--- config.mk ---
export PLATFORM = ihp-sg13g2
export DESIGN_NAME = serial_add_ctrl_flat
export DESIGN_NICKNAME = d
export VERILOG_FILES = /design/src/rtl/serial_add_ctrl_pkg.sv /design/src/rtl/serial_add_ctrl_if.sv /design/src/rtl/serial_add_ctrl_fadder8.sv /design/src/rtl/serial_add_ctrl.sv /design/src/flat_wrapper.sv
export SDC_FILE = /design/constraint.sdc
export NUM_CORES = 1
export LEC_CHECK = 0
export CORE_ASPECT_RATIO = 1.5
export CORE_MARGIN = 25
export CORE_UTILIZATION = 50
export CTS_BUF_LIST = sg13g2_buf_16
export CTS_CLUSTER_DIAMETER = 100
export DETAILED_ROUTE_END_ITERATION = 10
export DONT_BUFFER_PORTS = 1
export PLACE_DENSITY = 0.67
export SETUP_SLACK_MARGIN = 0.02
export SYNTH_ARGS = -nofsm -noshare
export SYNTH_HDL_FRONTEND = slang
export SYNTH_SLANG_ARGS = --single-unit
--- constraint.sdc ---
create_clock -name clk -period 4.2 [get_ports clk]
set_input_delay 0.63 -clock clk [delete_from_list [all_inputs] [get_ports clk]]
set_output_delay 0.63 -clock clk [all_outputs]
set_load 0.03 [all_outputs]
--- src/rtl/serial_add_ctrl_pkg.sv ---
// Shared types and constants for the byte-serial wide adder.
// State encoding is fixed so that debug probes and scripts can decode it.
package serial_add_ctrl_pkg;

  localparam int BYTE_W = 8;

  typedef enum logic [1:0] {
    ST_IDLE = 2'd0,
    ST_RUN  = 2'd1,
    ST_DONE = 2'd2
  } state_t;

endpackage

--- src/rtl/serial_add_ctrl_if.sv ---
// Operand/result handshake bundle for serial_add_ctrl.
// The "slave" side is the adder; the "master" side supplies operands and takes results.
interface serial_add_ctrl_if
  import serial_add_ctrl_pkg::*;
#(
  parameter int NBYTES = 4
) ();

  localparam int W = BYTE_W * NBYTES;

  logic         in_valid;
  logic         in_ready;
  logic [W-1:0] op_a;
  logic [W-1:0] op_b;
  logic         c_in;
  logic         sub;
  logic         out_valid;
  logic         out_ready;
  logic [W-1:0] sum;
  logic         c_out;
  logic         ovf;

  modport master (
    output in_valid, op_a, op_b, c_in, sub, out_ready,
    input  in_ready, out_valid, sum, c_out, ovf
  );

  modport slave (
    input  in_valid, op_a, op_b, c_in, sub, out_ready,
    output in_ready, out_valid, sum, c_out, ovf
  );

endinterface

--- src/rtl/serial_add_ctrl_fadder8.sv ---
// 8-bit full-adder slice, the shared arithmetic resource of the serial adder.
module serial_add_ctrl_fadder8 (
  output logic [7:0] sum,
  output logic       carry,
  input  logic [7:0] a,
  input  logic [7:0] b,
  input  logic       c_in
);

  assign {carry, sum} = 9'(a) + 9'(b) + 9'(c_in);

endmodule

--- src/rtl/serial_add_ctrl.sv ---
// Wide add/subtract engine: one 8-bit slice reused for NBYTES cycles,
// LSB byte first, with the inter-byte carry held in a register.
//
//   state   | meaning
//   --------+-------------------------------------------------------
//   ST_IDLE | waiting for operands, in_ready high
//   ST_RUN  | processing byte idx, one byte per clock
//   ST_DONE | result valid, held until out_ready
module serial_add_ctrl
  import serial_add_ctrl_pkg::*;
#(
  parameter int NBYTES = 4
) (
  input  logic               clk,
  input  logic               rst,
  serial_add_ctrl_if.slave   bus,
  output logic               busy
);

  localparam int W     = BYTE_W * NBYTES;
  localparam int IDX_W = $clog2(NBYTES);

  state_t             state_q;
  state_t             state_d;
  logic [IDX_W-1:0]   idx_q;
  logic               carry_q;
  logic [W-1:0]       a_q;
  logic [W-1:0]       b_q;
  logic [W-1:0]       sum_q;
  logic               c_out_q;
  logic               ovf_q;

  logic               in_ready_w;
  logic               accept;
  logic               last_byte;
  logic [BYTE_W-1:0]  a_byte;
  logic [BYTE_W-1:0]  b_byte;
  logic [BYTE_W-1:0]  slice_sum;
  logic               slice_carry;

  assign in_ready_w = (state_q == ST_IDLE);
  assign accept     = bus.in_valid && in_ready_w;
  assign last_byte  = (idx_q == IDX_W'(NBYTES - 1));

  assign a_byte = a_q[BYTE_W*int'(idx_q) +: BYTE_W];
  assign b_byte = b_q[BYTE_W*int'(idx_q) +: BYTE_W];

  serial_add_ctrl_fadder8 u_slice (
    .sum   (slice_sum),
    .carry (slice_carry),
    .a     (a_byte),
    .b     (b_byte),
    .c_in  (carry_q)
  );

  always_ff @(posedge clk) begin
    if (rst) begin
      state_q <= ST_IDLE;
    end else begin
      state_q <= state_d;
    end
  end

  always_comb begin
    state_d = state_q;
    case (state_q)
      ST_IDLE: if (accept)        state_d = ST_RUN;
      ST_RUN:  if (last_byte)     state_d = ST_DONE;
      ST_DONE: if (bus.out_ready) state_d = ST_IDLE;
      default:                    state_d = ST_IDLE;
    endcase
  end

  // Subtraction is folded into the accept: B is stored inverted and the
  // carry seeded with 1, so RUN never needs to know the operation.
  always_ff @(posedge clk) begin
    if (rst) begin
      idx_q   <= '0;
      carry_q <= 1'b0;
      a_q     <= '0;
      b_q     <= '0;
      sum_q   <= '0;
      c_out_q <= 1'b0;
      ovf_q   <= 1'b0;
    end else begin
      case (state_q)
        ST_IDLE: begin
          if (accept) begin
            a_q     <= bus.op_a;
            b_q     <= bus.sub ? ~bus.op_b : bus.op_b;
            carry_q <= bus.sub | bus.c_in;
            idx_q   <= '0;
            sum_q   <= '0;
            c_out_q <= 1'b0;
            ovf_q   <= 1'b0;
          end
        end
        ST_RUN: begin
          sum_q[BYTE_W*int'(idx_q) +: BYTE_W] <= slice_sum;
          carry_q <= slice_carry;
          if (last_byte) begin
            idx_q   <= '0;
            c_out_q <= slice_carry;
            ovf_q   <= (a_q[W-1] == b_q[W-1]) && (slice_sum[BYTE_W-1] != a_q[W-1]);
          end else begin
            idx_q <= idx_q + IDX_W'(1);
          end
        end
        default: ;
      endcase
    end
  end

  assign bus.in_ready  = in_ready_w;
  assign bus.out_valid = (state_q == ST_DONE);
  assign bus.sum       = sum_q;
  assign bus.c_out     = c_out_q;
  assign bus.ovf       = ovf_q;
  assign busy          = (state_q == ST_RUN);

endmodule

--- src/flat_wrapper.sv ---
// flat-port wrapper written by rule: the top's interface ports become plain ports
module serial_add_ctrl_flat import serial_add_ctrl_pkg::*;
#(
  parameter int NBYTES = 4
)
  (clk, rst, busy, bus_in_valid, bus_op_a, bus_op_b, bus_c_in, bus_sub, bus_out_ready, bus_in_ready, bus_out_valid, bus_sum, bus_c_out, bus_ovf);
  serial_add_ctrl_if #(.NBYTES(NBYTES)) bus_i ();
  input  logic clk;
  input  logic rst;
  output logic busy;
  input wire logic [$bits(bus_i.in_valid)-1:0] bus_in_valid;
  input wire logic [$bits(bus_i.op_a)-1:0] bus_op_a;
  input wire logic [$bits(bus_i.op_b)-1:0] bus_op_b;
  input wire logic [$bits(bus_i.c_in)-1:0] bus_c_in;
  input wire logic [$bits(bus_i.sub)-1:0] bus_sub;
  input wire logic [$bits(bus_i.out_ready)-1:0] bus_out_ready;
  output wire logic [$bits(bus_i.in_ready)-1:0] bus_in_ready;
  output wire logic [$bits(bus_i.out_valid)-1:0] bus_out_valid;
  output wire logic [$bits(bus_i.sum)-1:0] bus_sum;
  output wire logic [$bits(bus_i.c_out)-1:0] bus_c_out;
  output wire logic [$bits(bus_i.ovf)-1:0] bus_ovf;
  assign bus_i.in_valid = bus_in_valid;
  assign bus_i.op_a = bus_op_a;
  assign bus_i.op_b = bus_op_b;
  assign bus_i.c_in = bus_c_in;
  assign bus_i.sub = bus_sub;
  assign bus_i.out_ready = bus_out_ready;
  assign bus_in_ready = bus_i.in_ready;
  assign bus_out_valid = bus_i.out_valid;
  assign bus_sum = bus_i.sum;
  assign bus_c_out = bus_i.c_out;
  assign bus_ovf = bus_i.ovf;
  serial_add_ctrl #(.NBYTES(NBYTES)) u_core (.clk(clk), .rst(rst), .bus(bus_i), .busy(busy));
endmodule
==> summary.md, run 1 <==
| Metric | Value |
|---|---|
| Metal2 Track Usage GR | `0.188` |
| Number of global-route vias before repair | `4460` |
| Total congestion overflow after global routing | `0` |
| Die Y | `between 200 and 250 um` |
| Routed Metal2 length | `10.5 mm` |
| Rel. slew slack | `0.839` |
| Part of the Yosys area used for sequential elements | `0.490` |
| Clock root buffer master | `buf_16` |
| Worst r2r path cells | `9` |
| First-pass GRT wire length | `between 30 and 40 mm` |
| Hold depth | `2` |
| Num rows | `between 40 and 50` |
| Yosys Warn Count | `1` |
| Horizontal die dimension | `~170 um` |
| Count of hold-fix buffers inserted at cts | `0` |
| Metal3 routing resource usage after global routing | `0.114` |
| Final hold slack | `0.295 ns` |
| Hold Path Class | `register to register` |
| Mean post-synth cell area | `16.9 um^2` |
| GR Metal4 Demand/Resource | `0.00166` |
| Number of buffers inserted by port buffering | `0` |
| Synthesis-to-layout area growth | `11.7%` |
| TritonCTS clock tree | `built` |
| Post-DR wirelength/cell | `27.9 um` |
| Share of final-layout standard cells stronger than drive strength 1 | `0.0402` |
| Arrival time reported for the critical path endpoint | `2.39 ns` |
| Final non-filler cell total | `approximately 720` |
| Number of synthesized register bits | `about 100` |
| Total number of vias | `between 4000 and 5000` |
| Critical path capture point type | `register` |
| Setup violators final | `0` |
| Power density over the cells | `219 nW/um^2` |
| Req. time, crit path | `approximately 4.3 ns` |
| Utilization after layout | `0.567` |
| Layout Skew | `0.00940 ns` |
| Critical path startpoint category | `register` |
| Initial standard-cell utilization of the core | `0.508` |
| Routed wl Metal4 | `672 um` |
| Num Clock Sinks | `just over 100` |
| Number of H-tree levels | `4` |
| Number of remaining DRC errors | `0` |
| Final hold vios | `0` |
| Std-Cell Core Area | `slightly above 20000 um^2` |
| HPWL reported at the end of detailed placement | `around 16 mm` |
| Placed cell count | `696` |
| Clock period minus worst slack | `around 2.3 ns` |
| Distinct cell type count of the synthesized netlist | `36` |
| Clock Tree Buf Depth | `2` |
| GR peak layer | `Metal2` |
| Global placement routability congestion | `0.548` |
| Final WL | `between 20 and 25 mm` |
| Die area | `37700 um^2` |
| Number of nets with antenna violations after routing | `0` |
| Slew of the pin with the lowest slew margin | `0.403 ns` |
| Commonest cells after routing, fill and taps aside | `dfrbpq_1 (103), tiehi (103), nor2_1 (98), nand2_1 (98), a21oi_1 (52)` |
| Clock input transition at the sequential cells of the worst setup and hold paths | `roughly 0.030 ns` |
| Layout Nets | `785` |
| Wire length on Metal3 | `8.91 mm` |
| Number of buffers created by CTS | `17` |
| Setup slack after placement | `1.91 ns` |
| Fin. max-slew vios | `0` |
| DR vias/cell | `5.87` |
| Violated checks | `max-fanout violations` |
| Post-Synthesis Cells | `610` |
| Setup repair bufs after CTS | `0` |
| Total placed instance area | `10700 um^2` |
| Largest net degree at the start of global routing | `104` |
| Diodes inserted | `0` |
| Number of primary I/O pins | `107` |
| Startpoint-to-endpoint class of the critical path | `register to register` |
| Post-route cell area | `11500 um^2` |
| TAP cells | `0` |
| Max-cap viol count | `0` |
| Final critical-path setup slack | `1.89 ns` |
| Pre-Repair DR Iteration Count | `4` |
| Max rail drop VDD | `around 4200 uV` |
| Total power consumption of the routed design | `2.52 mW` |
| Final worst path period share | `0.549` |
| Worst skew pair latency | `between 0.2 and 0.25 ns` |
| Antenna violations before repair | `0` |
| DR iter-0 viols | `around 270` |
| Maximum fanout encountered on the critical timing path | `8` |
| Result of the run | `finished with violations` |
| Dominant register cell in the synthesized netlist | `dfrbpq_1` |
| Number of max-fanout violations in the final report | `1` |
| Leakage | `603 nW` |
| Cell area after synthesis | `10300 um^2` |
| Unrepaired setup endpoints after global routing | `no` |
| Fmax | `approximately 0.43 GHz` |
| Setup total negative slack | `0 ns` |
| Global-route total usage across every layer | `0.0738` |
| Filler Cells Inserted | `1101` |
| # resized after CTS | `0` |
==> state kept, by name (all words and copies together) (netlist names) <==
signal,cells
u_core.carry_q,1
u_core.bus.ovf,1
u_core.bus.c_out,1
u_core.b_q,32
u_core.idx_q,2
u_core.bus.sum,32
u_core.state_q,2
u_core.a_q,32
==> worst paths after layout <==
kind,startpoint,end,slack [ns]
hold / removal,u_core.a_q[16],u_core.a_q[16],0.30
hold reg to reg,u_core.a_q[16],u_core.a_q[16],0.30
setup / recovery,u_core.idx_q[0],u_core.bus.ovf,1.89
setup reg to reg,u_core.idx_q[0],u_core.bus.ovf,1.89
==> synthesized netlist by cell type, types with 2 or more instances <==
cell type,instances,area [um^2]
a21oi_2,4,58.1
a22oi_1,11,119
nor2b_1,9,81.6
nand2_2,2,21.8
dfrbpq_1,103,5050
buf_4,4,58.1
xor2_1,33,479
nand3_1,25,227
and2_1,5,45.4
nor3_2,2,32.7
xnor2_1,12,174
buf_8,6,142
nor2_1,98,711
nand2b_1,5,45.4
nor4_1,3,32.7
a221oi_1,2,29.0
a21o_1,3,38.1
buf_1,34,247
nand2_1,98,711
nand4_1,2,21.8
inv_1,6,32.7
mux4_1,16,610
buf_16,3,136
nor3_1,35,318
mux2_1,2,36.3
or2_1,4,36.3
o21ai_1,19,172
nand3b_1,5,63.5
a21oi_1,52,472
==> cell families after synthesis <==
| kind of cell | after synthesis | synth area share |
|---|---|---|
| AO/OA/AOI/OAI | 92 | 0.0877 |
| XOR/XNOR | 45 | 0.0635 |
| buffers and inverters | 53 | 0.0598 |
| flip-flops | 103 | 0.490 |
| multiplexers | 18 | 0.0628 |
| other | 1 | 0.000705 |
| AND/OR/NAND/NOR | 298 | 0.235 |
==> worst max-delay path, stage by stage (launching register included) <==
cell and delay, ns:
dfrbpq_1 0.27, buf_1 0.38, mux4_1 0.30, a21oi_1 0.12, nor3_2 0.22, a21oi_2 0.09, o21ai_1 0.13, nand4_1 0.36
mux2_1 0.21, o21ai_1 0.09
==> power breakdown <==
part	internal, mW	switching, mW	total [mW]
clock network	0.590	0.286	0.876
logic	0.0897	0.131	0.221
registers	1.39	0.0270	1.42
==> final cells by class <==
class | count | area [um^2] | area share
Sequential cell | 103 | 5050 | 0.439
Multi-Input combinational cell | 453 | 4620 | 0.402
Clock buffer | 17 | 771 | 0.0671
Tie cell | 103 | 748 | 0.0650
Timing Repair Buffer | 31 | 225 | 0.0196
Clock inverter | 9 | 49.0 | 0.00426
Inverter | 6 | 32.7 | 0.00284
==> metal layers <==
layer / share of wire / vias up
Metal5: 0 / -
Metal3: 0.44 / 72
Metal1: - / 2265
Metal2: 0.52 / 1898
Metal4: 0.033 / 0
Power figures use the tool's default switching activity.
==> run 2, diff against run 1 <==
--- a/config.mk
+++ b/config.mk
@@ -12,7 +12,7 @@
 export CTS_CLUSTER_DIAMETER = 100
 export DETAILED_ROUTE_END_ITERATION = 10
 export DONT_BUFFER_PORTS = 1
-export PLACE_DENSITY = 0.67
+export PLACE_DENSITY = 0.7
 export SETUP_SLACK_MARGIN = 0.02
 export SYNTH_ARGS = -nofsm -noshare
 export SYNTH_HDL_FRONTEND = slang
==> constraint.sdc (replaced) <==
create_clock -name clk -period 2 [get_ports clk]
set_input_delay 0.3 -clock clk [delete_from_list [all_inputs] [get_ports clk]]
set_output_delay 0.3 -clock clk [all_outputs]
set_load 0.03 [all_outputs]
==> run 2 against run 1 <==
Against the previous run: the run still ends with max-fanout violations unresolved; die area stayed put; cell count is 1.5% higher; total power is 110% higher; combinational power is 120% higher; clock power is 110% higher; first-iteration DRC count is 18% lower.
==> summary.md, run 2 (synthesized netlist as in run 1, its figures left out) <==
| Metric | Value |
|---|---|
| Req. time, crit path | `2.09 ns (-2.19 ns)` |
| Horizontal die dimension | `167 um (unchanged)` |
| Number of max-fanout violations in the final report | `1 (unchanged)` |
| Number of nets with antenna violations after routing | `0 (unchanged)` |
| TritonCTS clock tree | `built` |
| Number of global-route vias before repair | `4486 (+0.58%)` |
| HPWL reported at the end of detailed placement | `16.6 mm (+3.7%)` |
| Delay-heaviest family, CP | `simple AND/OR/NAND/NOR gates` |
| Die area | `37700 um^2 (unchanged)` |
| Arrival time reported for the critical path endpoint | `1.93 ns (-0.46 ns)` |
| Crit path max-delay cell type | `mux4_1` |
| First-pass GRT wire length | `31.9 mm (+1.5%)` |
| Commonest cells after routing, fill and taps aside | `dfrbpq_1 (103), tiehi (103), nor2_1 (98), nand2_1 (98), a21oi_1 (52)` |
| Clock Tree Buf Depth | `2 (unchanged)` |
| Total number of vias | `4304 (+1.6%)` |
| Number of H-tree levels | `4 (unchanged)` |
| Die Y | `226 um (unchanged)` |
| Leakage | `595 nW (-1.3%)` |
| Unrepaired setup endpoints after global routing | `no` |
| DR iter-0 viols | `219 (-18%)` |
| Antenna violations before repair | `0 (unchanged)` |
| Global-route total usage across every layer | `0.0755 (+0.00168)` |
| Layout Nets | `796 (+1.4%)` |
| Cells along the critical path | `buf_2 > mux4_1 > and2_1 > nor2b_1 > nor2_1 > o21ai_1 > nand4_1 > buf_1 > o21ai_1 > nor2b_1` |
| Clock period minus worst slack | `1.84 ns (-0.465 ns)` |
| Largest net degree at the start of global routing | `104 (unchanged)` |
| Critical path capture point type | `register` |
| DR vias/cell | `5.87 (+0.10%)` |
| Total placed instance area | `10700 um^2 (+0.46%)` |
| Slew of the pin with the lowest slew margin | `0.345 ns (-0.0578 ns)` |
| Maximum fanout encountered on the critical timing path | `5 (-3)` |
| Number of primary I/O pins | `107 (unchanged)` |
| Number of buffers created by CTS | `17 (unchanged)` |
| Post-DR wirelength/cell | `28.5 um (+2.2%)` |
| Total congestion overflow after global routing | `0 (unchanged)` |
| Num Clock Sinks | `103 (unchanged)` |
| Max-cap viol count | `0 (unchanged)` |
| TAP cells | `0 (unchanged)` |
| Clock root buffer master | `buf_16` |
| Pre-Repair DR Iteration Count | `4 (unchanged)` |
| Count of hold-fix buffers inserted at cts | `0 (unchanged)` |
| Synthesis-to-layout area growth | `12.7%` |
| CP bufs+invs | `2 (+1)` |
| Final hold vios | `0 (unchanged)` |
| Filler Cells Inserted | `1110 (+0.82%)` |
| Num rows | `46 (unchanged)` |
| Number of buffers inserted by port buffering | `0 (unchanged)` |
| Initial standard-cell utilization of the core | `0.508 (unchanged)` |
| Share of final-layout standard cells stronger than drive strength 1 | `0.0477 (+0.00758)` |
| Final WL | `20.9 mm (+3.7%)` |
| Std-Cell Core Area | `20300 um^2 (unchanged)` |
| Number of remaining DRC errors | `0 (unchanged)` |
| Violated checks | `max-fanout violations` |
| Clock input transition at the sequential cells of the worst setup and hold paths | `0.03 ns (about the same)` |
| Max rail drop VDD | `7090 uV (+67%)` |
| Crit path largest cell delay | `0.34 ns (-0.04 ns)` |
| Setup total negative slack | `0 ns (unchanged)` |
| Fmax | `0.543 GHz (+25%)` |
| Rel. slew slack | `0.862 (+0.0230)` |
| Critical path startpoint category | `register` |
| Post-route cell area | `11600 um^2 (+0.88%)` |
| Layout Skew | `0.00563 ns (-0.00377 ns)` |
| Hold Path Class | `input pin to register` |
| Startpoint-to-endpoint class of the critical path | `register to register` |
| Result of the run | `finished with violations` |
| Final worst path period share | `0.921 (+0.372)` |
| Fin. max-slew vios | `0 (unchanged)` |
| Global placement routability congestion | `0.564 (+2.9%)` |
| Worst skew pair latency | `0.22 ns (about the same)` |
| Setup slack, reg-to-reg | `0.16 ns (-1.74 ns)` |
| Diodes inserted | `0 (unchanged)` |
| Power density over the cells | `459 nW/um^2 (+110%)` |
| Setup violators final | `0 (unchanged)` |
==> run 2: cell types whose count changed in the layout (fill, tap and decap cells not counted), sizes merged <==
cell / delta
buf: +11
==> run 2: cell type report <==
cell class                 count  area, um^2  share of cell area
clock inverter                 9        49.0             0.00422
inverter                       6        32.7             0.00282
tie                          103         748              0.0645
sequential                   103        5050               0.435
timing repair buffer          42         327              0.0282
clock buffer                  17         771              0.0665
multi-input combinational    453        4620               0.399
==> run 2: routing by layer <==
layer	vias up	track usage	routed length, um
Metal1	2290	-	-
Metal4	0	0.00260	730
Metal3	106	0.114	9000
Metal2	1908	0.194	11100
Metal5	-	0	0
==> run 2: worst register-to-register path, stage delays in order, from the launching register on <==
cell and delay [ns]:
dfrbpq_1 0.19, buf_2 0.16, mux4_1 0.34, and2_1 0.12, nor2b_1 0.14, nor2_1 0.07, o21ai_1 0.11, nand4_1 0.15
buf_1 0.16, o21ai_1 0.13, nor2b_1 0.13
==> run 2: path summary, 6_finish.rpt <==
| check | endpoint | from | cells past startpoint |
|---|---|---|---|
| worst min-delay path | u_core.bus.sum[15] | rst | 1 |
| worst max register to register | u_core.bus.sum[23] | u_core.idx_q[0] | 10 |
| worst min register to register | u_core.a_q[15] | u_core.a_q[15] | 2 |
| worst max-delay path | u_core.bus.sum[23] | u_core.idx_q[0] | 10 |
==> run 2: repair_timing <==
item | CTS | global route
gates resized for setup | 0 | 2
endpoints found under the setup margin | 0 | 3
setup buffers | 0 | 6
==> run 2: stage by stage <==
step	hold WS, ns	setup slack [ns]	instances	total power, mW	util
after global routing	0.152	0.0226	733	5.48	0.572
after floorplan	0.277	0.393	712	3.40	-
after global placement	0.288	0.217	701	3.46	0.529
final	0.147	0.159	733	5.32	0.572
after CTS	0.159	0.104	727	5.33	0.569
after detailed placement	0.291	0.111	701	3.47	0.529
==> run 2: power breakdown <==
group	internal, mW	switching [mW]
Clock	1.24	0.617
Sequential	2.93	0.0571
Combinational	0.196	0.284
Total	4.36	0.958
==> run 3, diff against run 2 <==
--- a/config.mk
+++ b/config.mk
@@ -5,6 +5,7 @@
 export SDC_FILE = /design/constraint.sdc
 export NUM_CORES = 1
 export LEC_CHECK = 0
+export ABC_AREA = 1
 export CORE_ASPECT_RATIO = 1.5
 export CORE_MARGIN = 25
 export CORE_UTILIZATION = 50
==> run 3 against run 2 <==
Against the previous run: the run still ends with max-fanout violations unresolved; flip-flop and latch count unchanged; clock skew rose by 0.0033 ns; combinational power grew 4.6%; first-iteration DRC count decreased by 1.8%; sequential power rose by 1%; cell count is 5.3% higher; sequential share of layout area increased by 1.1 points; register-to-register slack got worse by 0.03 ns; hold slack got worse by 0.0062 ns; clock power hardly changed; total power grew 0.61%; non-clock buffer count is 17 higher; critical path type unchanged.
==> summary.md, run 3 <==
| Metric | Value |
|---|---|
| Largest family of logic cells by synthesized area | `compound AO/OA/AOI/OAI gates` |
| R2r endpoint | `u_core.bus.ovf` |
| Post-DR wirelength/cell | `25.4 um (-11%)` |
| Number of H-tree levels | `4 (unchanged)` |
| Clock input transition at the sequential cells of the worst setup and hold paths | `0.03 ns (about the same)` |
| Total number of vias | `4316 (+0.28%)` |
| Worst r2r path cells | `23 (+13)` |
| Post-synth top area share | `0.526 (+0.0354)` |
| Maximum fanout encountered on the critical timing path | `7 (+2)` |
| Max-cap viol count | `0 (unchanged)` |
| Total power consumption of the routed design | `5.35 mW (+0.61%)` |
| Number of remaining DRC errors | `0 (unchanged)` |
| Total congestion overflow after global routing | `0 (unchanged)` |
| Fin. max-slew vios | `0 (unchanged)` |
| Multiplexer share of the synthesized area | `0 (-0.0628)` |
| Pre-Repair DR Iteration Count | `6 (+2)` |
| Clock root buffer master | `buf_16` |
| Post-synthesis xor/xnor area fraction | `0.0665 (+0.00307)` |
| Leakage | `516 nW (-13%)` |
| Placed cell count | `738 (+5.3%)` |
| Worst skew pair latency | `0.22 ns (about the same)` |
| First-pass GRT wire length | `29.4 mm (-7.9%)` |
| Global-route total usage across every layer | `0.0750 (-0.000504)` |
| Number of nets with antenna violations after routing | `0 (unchanged)` |
| Final worst path period share | `0.938 (+0.0171)` |
| Compound-gate portion of the synthesized area | `0.207 (+0.119)` |
| Critical path capture point type | `register` |
| Num Clock Sinks | `103 (unchanged)` |
| Slew of the pin with the lowest slew margin | `0.347 ns (+0.00206 ns)` |
| Cell area after synthesis | `9600 um^2 (-6.7%)` |
| Worst setup startpoint | `u_core.idx_q[0]` |
| Initial standard-cell utilization of the core | `0.514 (+0.00637)` |
| Part of the Yosys area used for sequential elements | `0.526 (+0.0354)` |
| Result of the run | `finished with violations` |
| Power density over the cells | `473 nW/um^2 (+3.1%)` |
| DR vias/cell | `5.59 (-4.8%)` |
| Largest net degree at the start of global routing | `38 (-63%)` |
| Most common library cell in the layout ignoring fill and taps | `a21oi_1` |
| Clock Tree Buf Depth | `2 (unchanged)` |
| Worst Hold End | `u_core.bus.sum[3]` |
| Number of synthesized register bits | `103 (unchanged)` |
| Commonest cells after routing, fill and taps aside | `a21oi_1 (117), tiehi (103), dfrbpq_1 (101)` |
| HPWL reported at the end of detailed placement | `16.2 mm (-2.1%)` |
| Total placed instance area | `10400 um^2 (-3.1%)` |
| Reg2Reg Launch Point | `u_core.idx_q[0]` |
| Clock period minus worst slack | `1.88 ns (+0.0342 ns)` |
| Synthesis-to-layout area growth | `17.9%` |
| Horizontal die dimension | `163 um (-2.4%)` |
| Global placement routability congestion | `0.542 (-3.9%)` |
| Hold depth | `1 (unchanged)` |
| Max rail drop VDD | `7780 uV (+9.8%)` |
| Share of synthesized cell area in and, or, nand and nor gates | `0.122 (-0.113)` |
| Post-Synthesis Cells | `624 (+2.3%)` |
| Max layer used | `Metal4` |
| Violated checks | `max-fanout violations` |
| Fmax | `0.533 GHz (-1.8%)` |
| Dominant register cell in the synthesized netlist | `dfrbpq_1` |
| Routed wl Metal4 | `608 um (-17%)` |
| Routed Metal2 length | `10.8 mm (-3.1%)` |
| Ranking of synthesized cells by instance count | `a21oi_1 (118), dfrbpq_1 (103), nand2_1 (84), o21ai_1 (84), inv_1 (73)` |
| Number of global-route vias before repair | `4280 (-4.6%)` |
| Cells taking the most area after synthesis | `dfrbpq_1 (53%), a21oi_1 (11%), o21ai_1 (7.9%)` |
| Hold Path Class | `input pin to register` |
| Cell taking the most area after synthesis | `dfrbpq_1` |
| Final WL | `19.6 mm (-5.9%)` |
| Yosys Warn Count | `1 (unchanged)` |
| Die area | `35800 um^2 (-5.0%)` |
| Final non-filler cell total | `772 (+5.3%)` |
| Setup violators final | `0 (unchanged)` |
| Diodes inserted | `0 (unchanged)` |
| Utilization after layout | `0.606 (+0.0340)` |
| Most common cell in the synthesized netlist | `a21oi_1` |
| Setup slack, reg-to-reg | `0.12 ns (-0.03 ns)` |
| Layout Skew | `0.00892 ns (+0.00329 ns)` |
| DR iter-0 viols | `215 (-1.8%)` |
| Layout Nets | `835 (+4.9%)` |
| Min-Delay Startpoint | `rst` |
| Mean post-synth cell area | `15.4 um^2 (-8.8%)` |
| Post-route cell area | `11300 um^2 (-2.4%)` |
| Die Y | `220 um (-2.7%)` |
| Std-Cell Core Area | `18700 um^2 (-7.9%)` |
| Num rows | `44 (-4.3%)` |
| TAP cells | `0 (unchanged)` |
| TritonCTS clock tree | `built` |
| Arrival time reported for the critical path endpoint | `1.97 ns (+0.04 ns)` |
| Number of max-fanout violations in the final report | `1 (unchanged)` |
| Final hold slack | `0.141 ns (-0.00616 ns)` |
| Number of buffers created by CTS | `17 (unchanged)` |
| Startpoint-to-endpoint class of the critical path | `register to register` |
| Share of final-layout standard cells stronger than drive strength 1 | `0.0661 (+0.0183)` |
| Filler Cells Inserted | `995 (-10%)` |
| Wire length on Metal3 | `8.24 mm (-8.4%)` |
| Antenna violations before repair | `0 (unchanged)` |
| Distinct cell type count of the synthesized netlist | `26 (-28%)` |
| Final hold vios | `0 (unchanged)` |
| Req. time, crit path | `2.09 ns (about the same)` |
| Critical path startpoint category | `register` |
| Number of buffers inserted by port buffering | `0 (unchanged)` |
| Number of primary I/O pins | `107 (unchanged)` |
| Rel. slew slack | `0.861 (about the same)` |
-- run 3: cell count changes after synthesis, moves of 9 or more --
cell and change:
a21oi_1 +66, inv_1 +67, mux4_1 -16, nand2_1 -14, nand3_1 -18, nor2_1 -76, nor3_1 -29, o21ai_1 +65
xnor2_1 -9
-- run 3: power by group --
group          switching, mW  internal (mW)  total, mW
Combinational          0.333          0.169      0.502
Clock                  0.589           1.24       1.83
Sequential            0.0673           2.95       3.02
-- run 3: cells by family after synthesis --
family                    Yosys count
other                               1
AOI/OAI and AO/OA                 214
xor gates and xnor gates           44
DFF                               103
and+or+nand+nor                   147
buffers and inverters             115
-- run 3: routing by layer --
layer	up-vias	global-route usage
Metal3	80	0.110
Metal1	2317	-
Metal5	-	0
Metal4	0	0
Metal2	1919	0.200
-- run 3: timing repair --
action,4_1_cts,5_1_grt
resized for setup,0,16
endpoints found under the setup margin,0,16
setup buffers,0,8
hold buffers,0,0
-- run 3: worst max-delay path: stages (launching register included) --
cell,delay (ns)
dfrbpq_2,0.24
nor2_2,0.08
buf_2,0.09
inv_2,0.04
nor2_2,0.03
nor2_1,0.08
nand2_2,0.07
xnor2_1,0.11
nor2b_2,0.10
nor2b_2,0.07
nand2_2,0.06
nand3_1,0.06
nand2_2,0.07
nand2_2,0.04
nand2_2,0.06
nand2_2,0.04
nand2_2,0.06
nand2_2,0.05
nand2_1,0.07
nand2_2,0.05
nand2_2,0.10
nand2_1,0.05
nand3_1,0.07
a21oi_1,0.08
-- run 3: worst max-delay path by stage --
| stage | end | cells past startpoint |
|---|---|---|
| 2_1_floorplan | u_core.bus.ovf | 21 |
| 3_3_place_gp | u_core.bus.ovf | 19 |
| 3_5_place_dp | u_core.bus.ovf | 19 |
| 4_1_cts | u_core.bus.ovf | 19 |
| 5_1_grt | u_core.bus.ovf | 22 |
| 6_report | u_core.bus.ovf | 23 |
-- run 3: layout make-up --
class | instances | area [um^2] | share of cell area
Timing Repair Buffer | 59 | 454 | 0.0401
Clock inverter | 9 | 49.0 | 0.00433
Multi-Input combinational cell | 405 | 3820 | 0.338
Inverter | 76 | 423 | 0.0374
Tie cell | 103 | 748 | 0.0660
Sequential cell | 103 | 5050 | 0.446
Clock buffer | 17 | 771 | 0.0681
-- run 3: stage by stage --
step	setup TNS, ns	worst slack, ns
3_5_place_dp	0	0.0644
5_1_grt	-0.00687	-0.00687
6_report	0	0.124
3_3_place_gp	0	0.160
2_1_floorplan	0	0.340
4_1_cts	0	0.0528
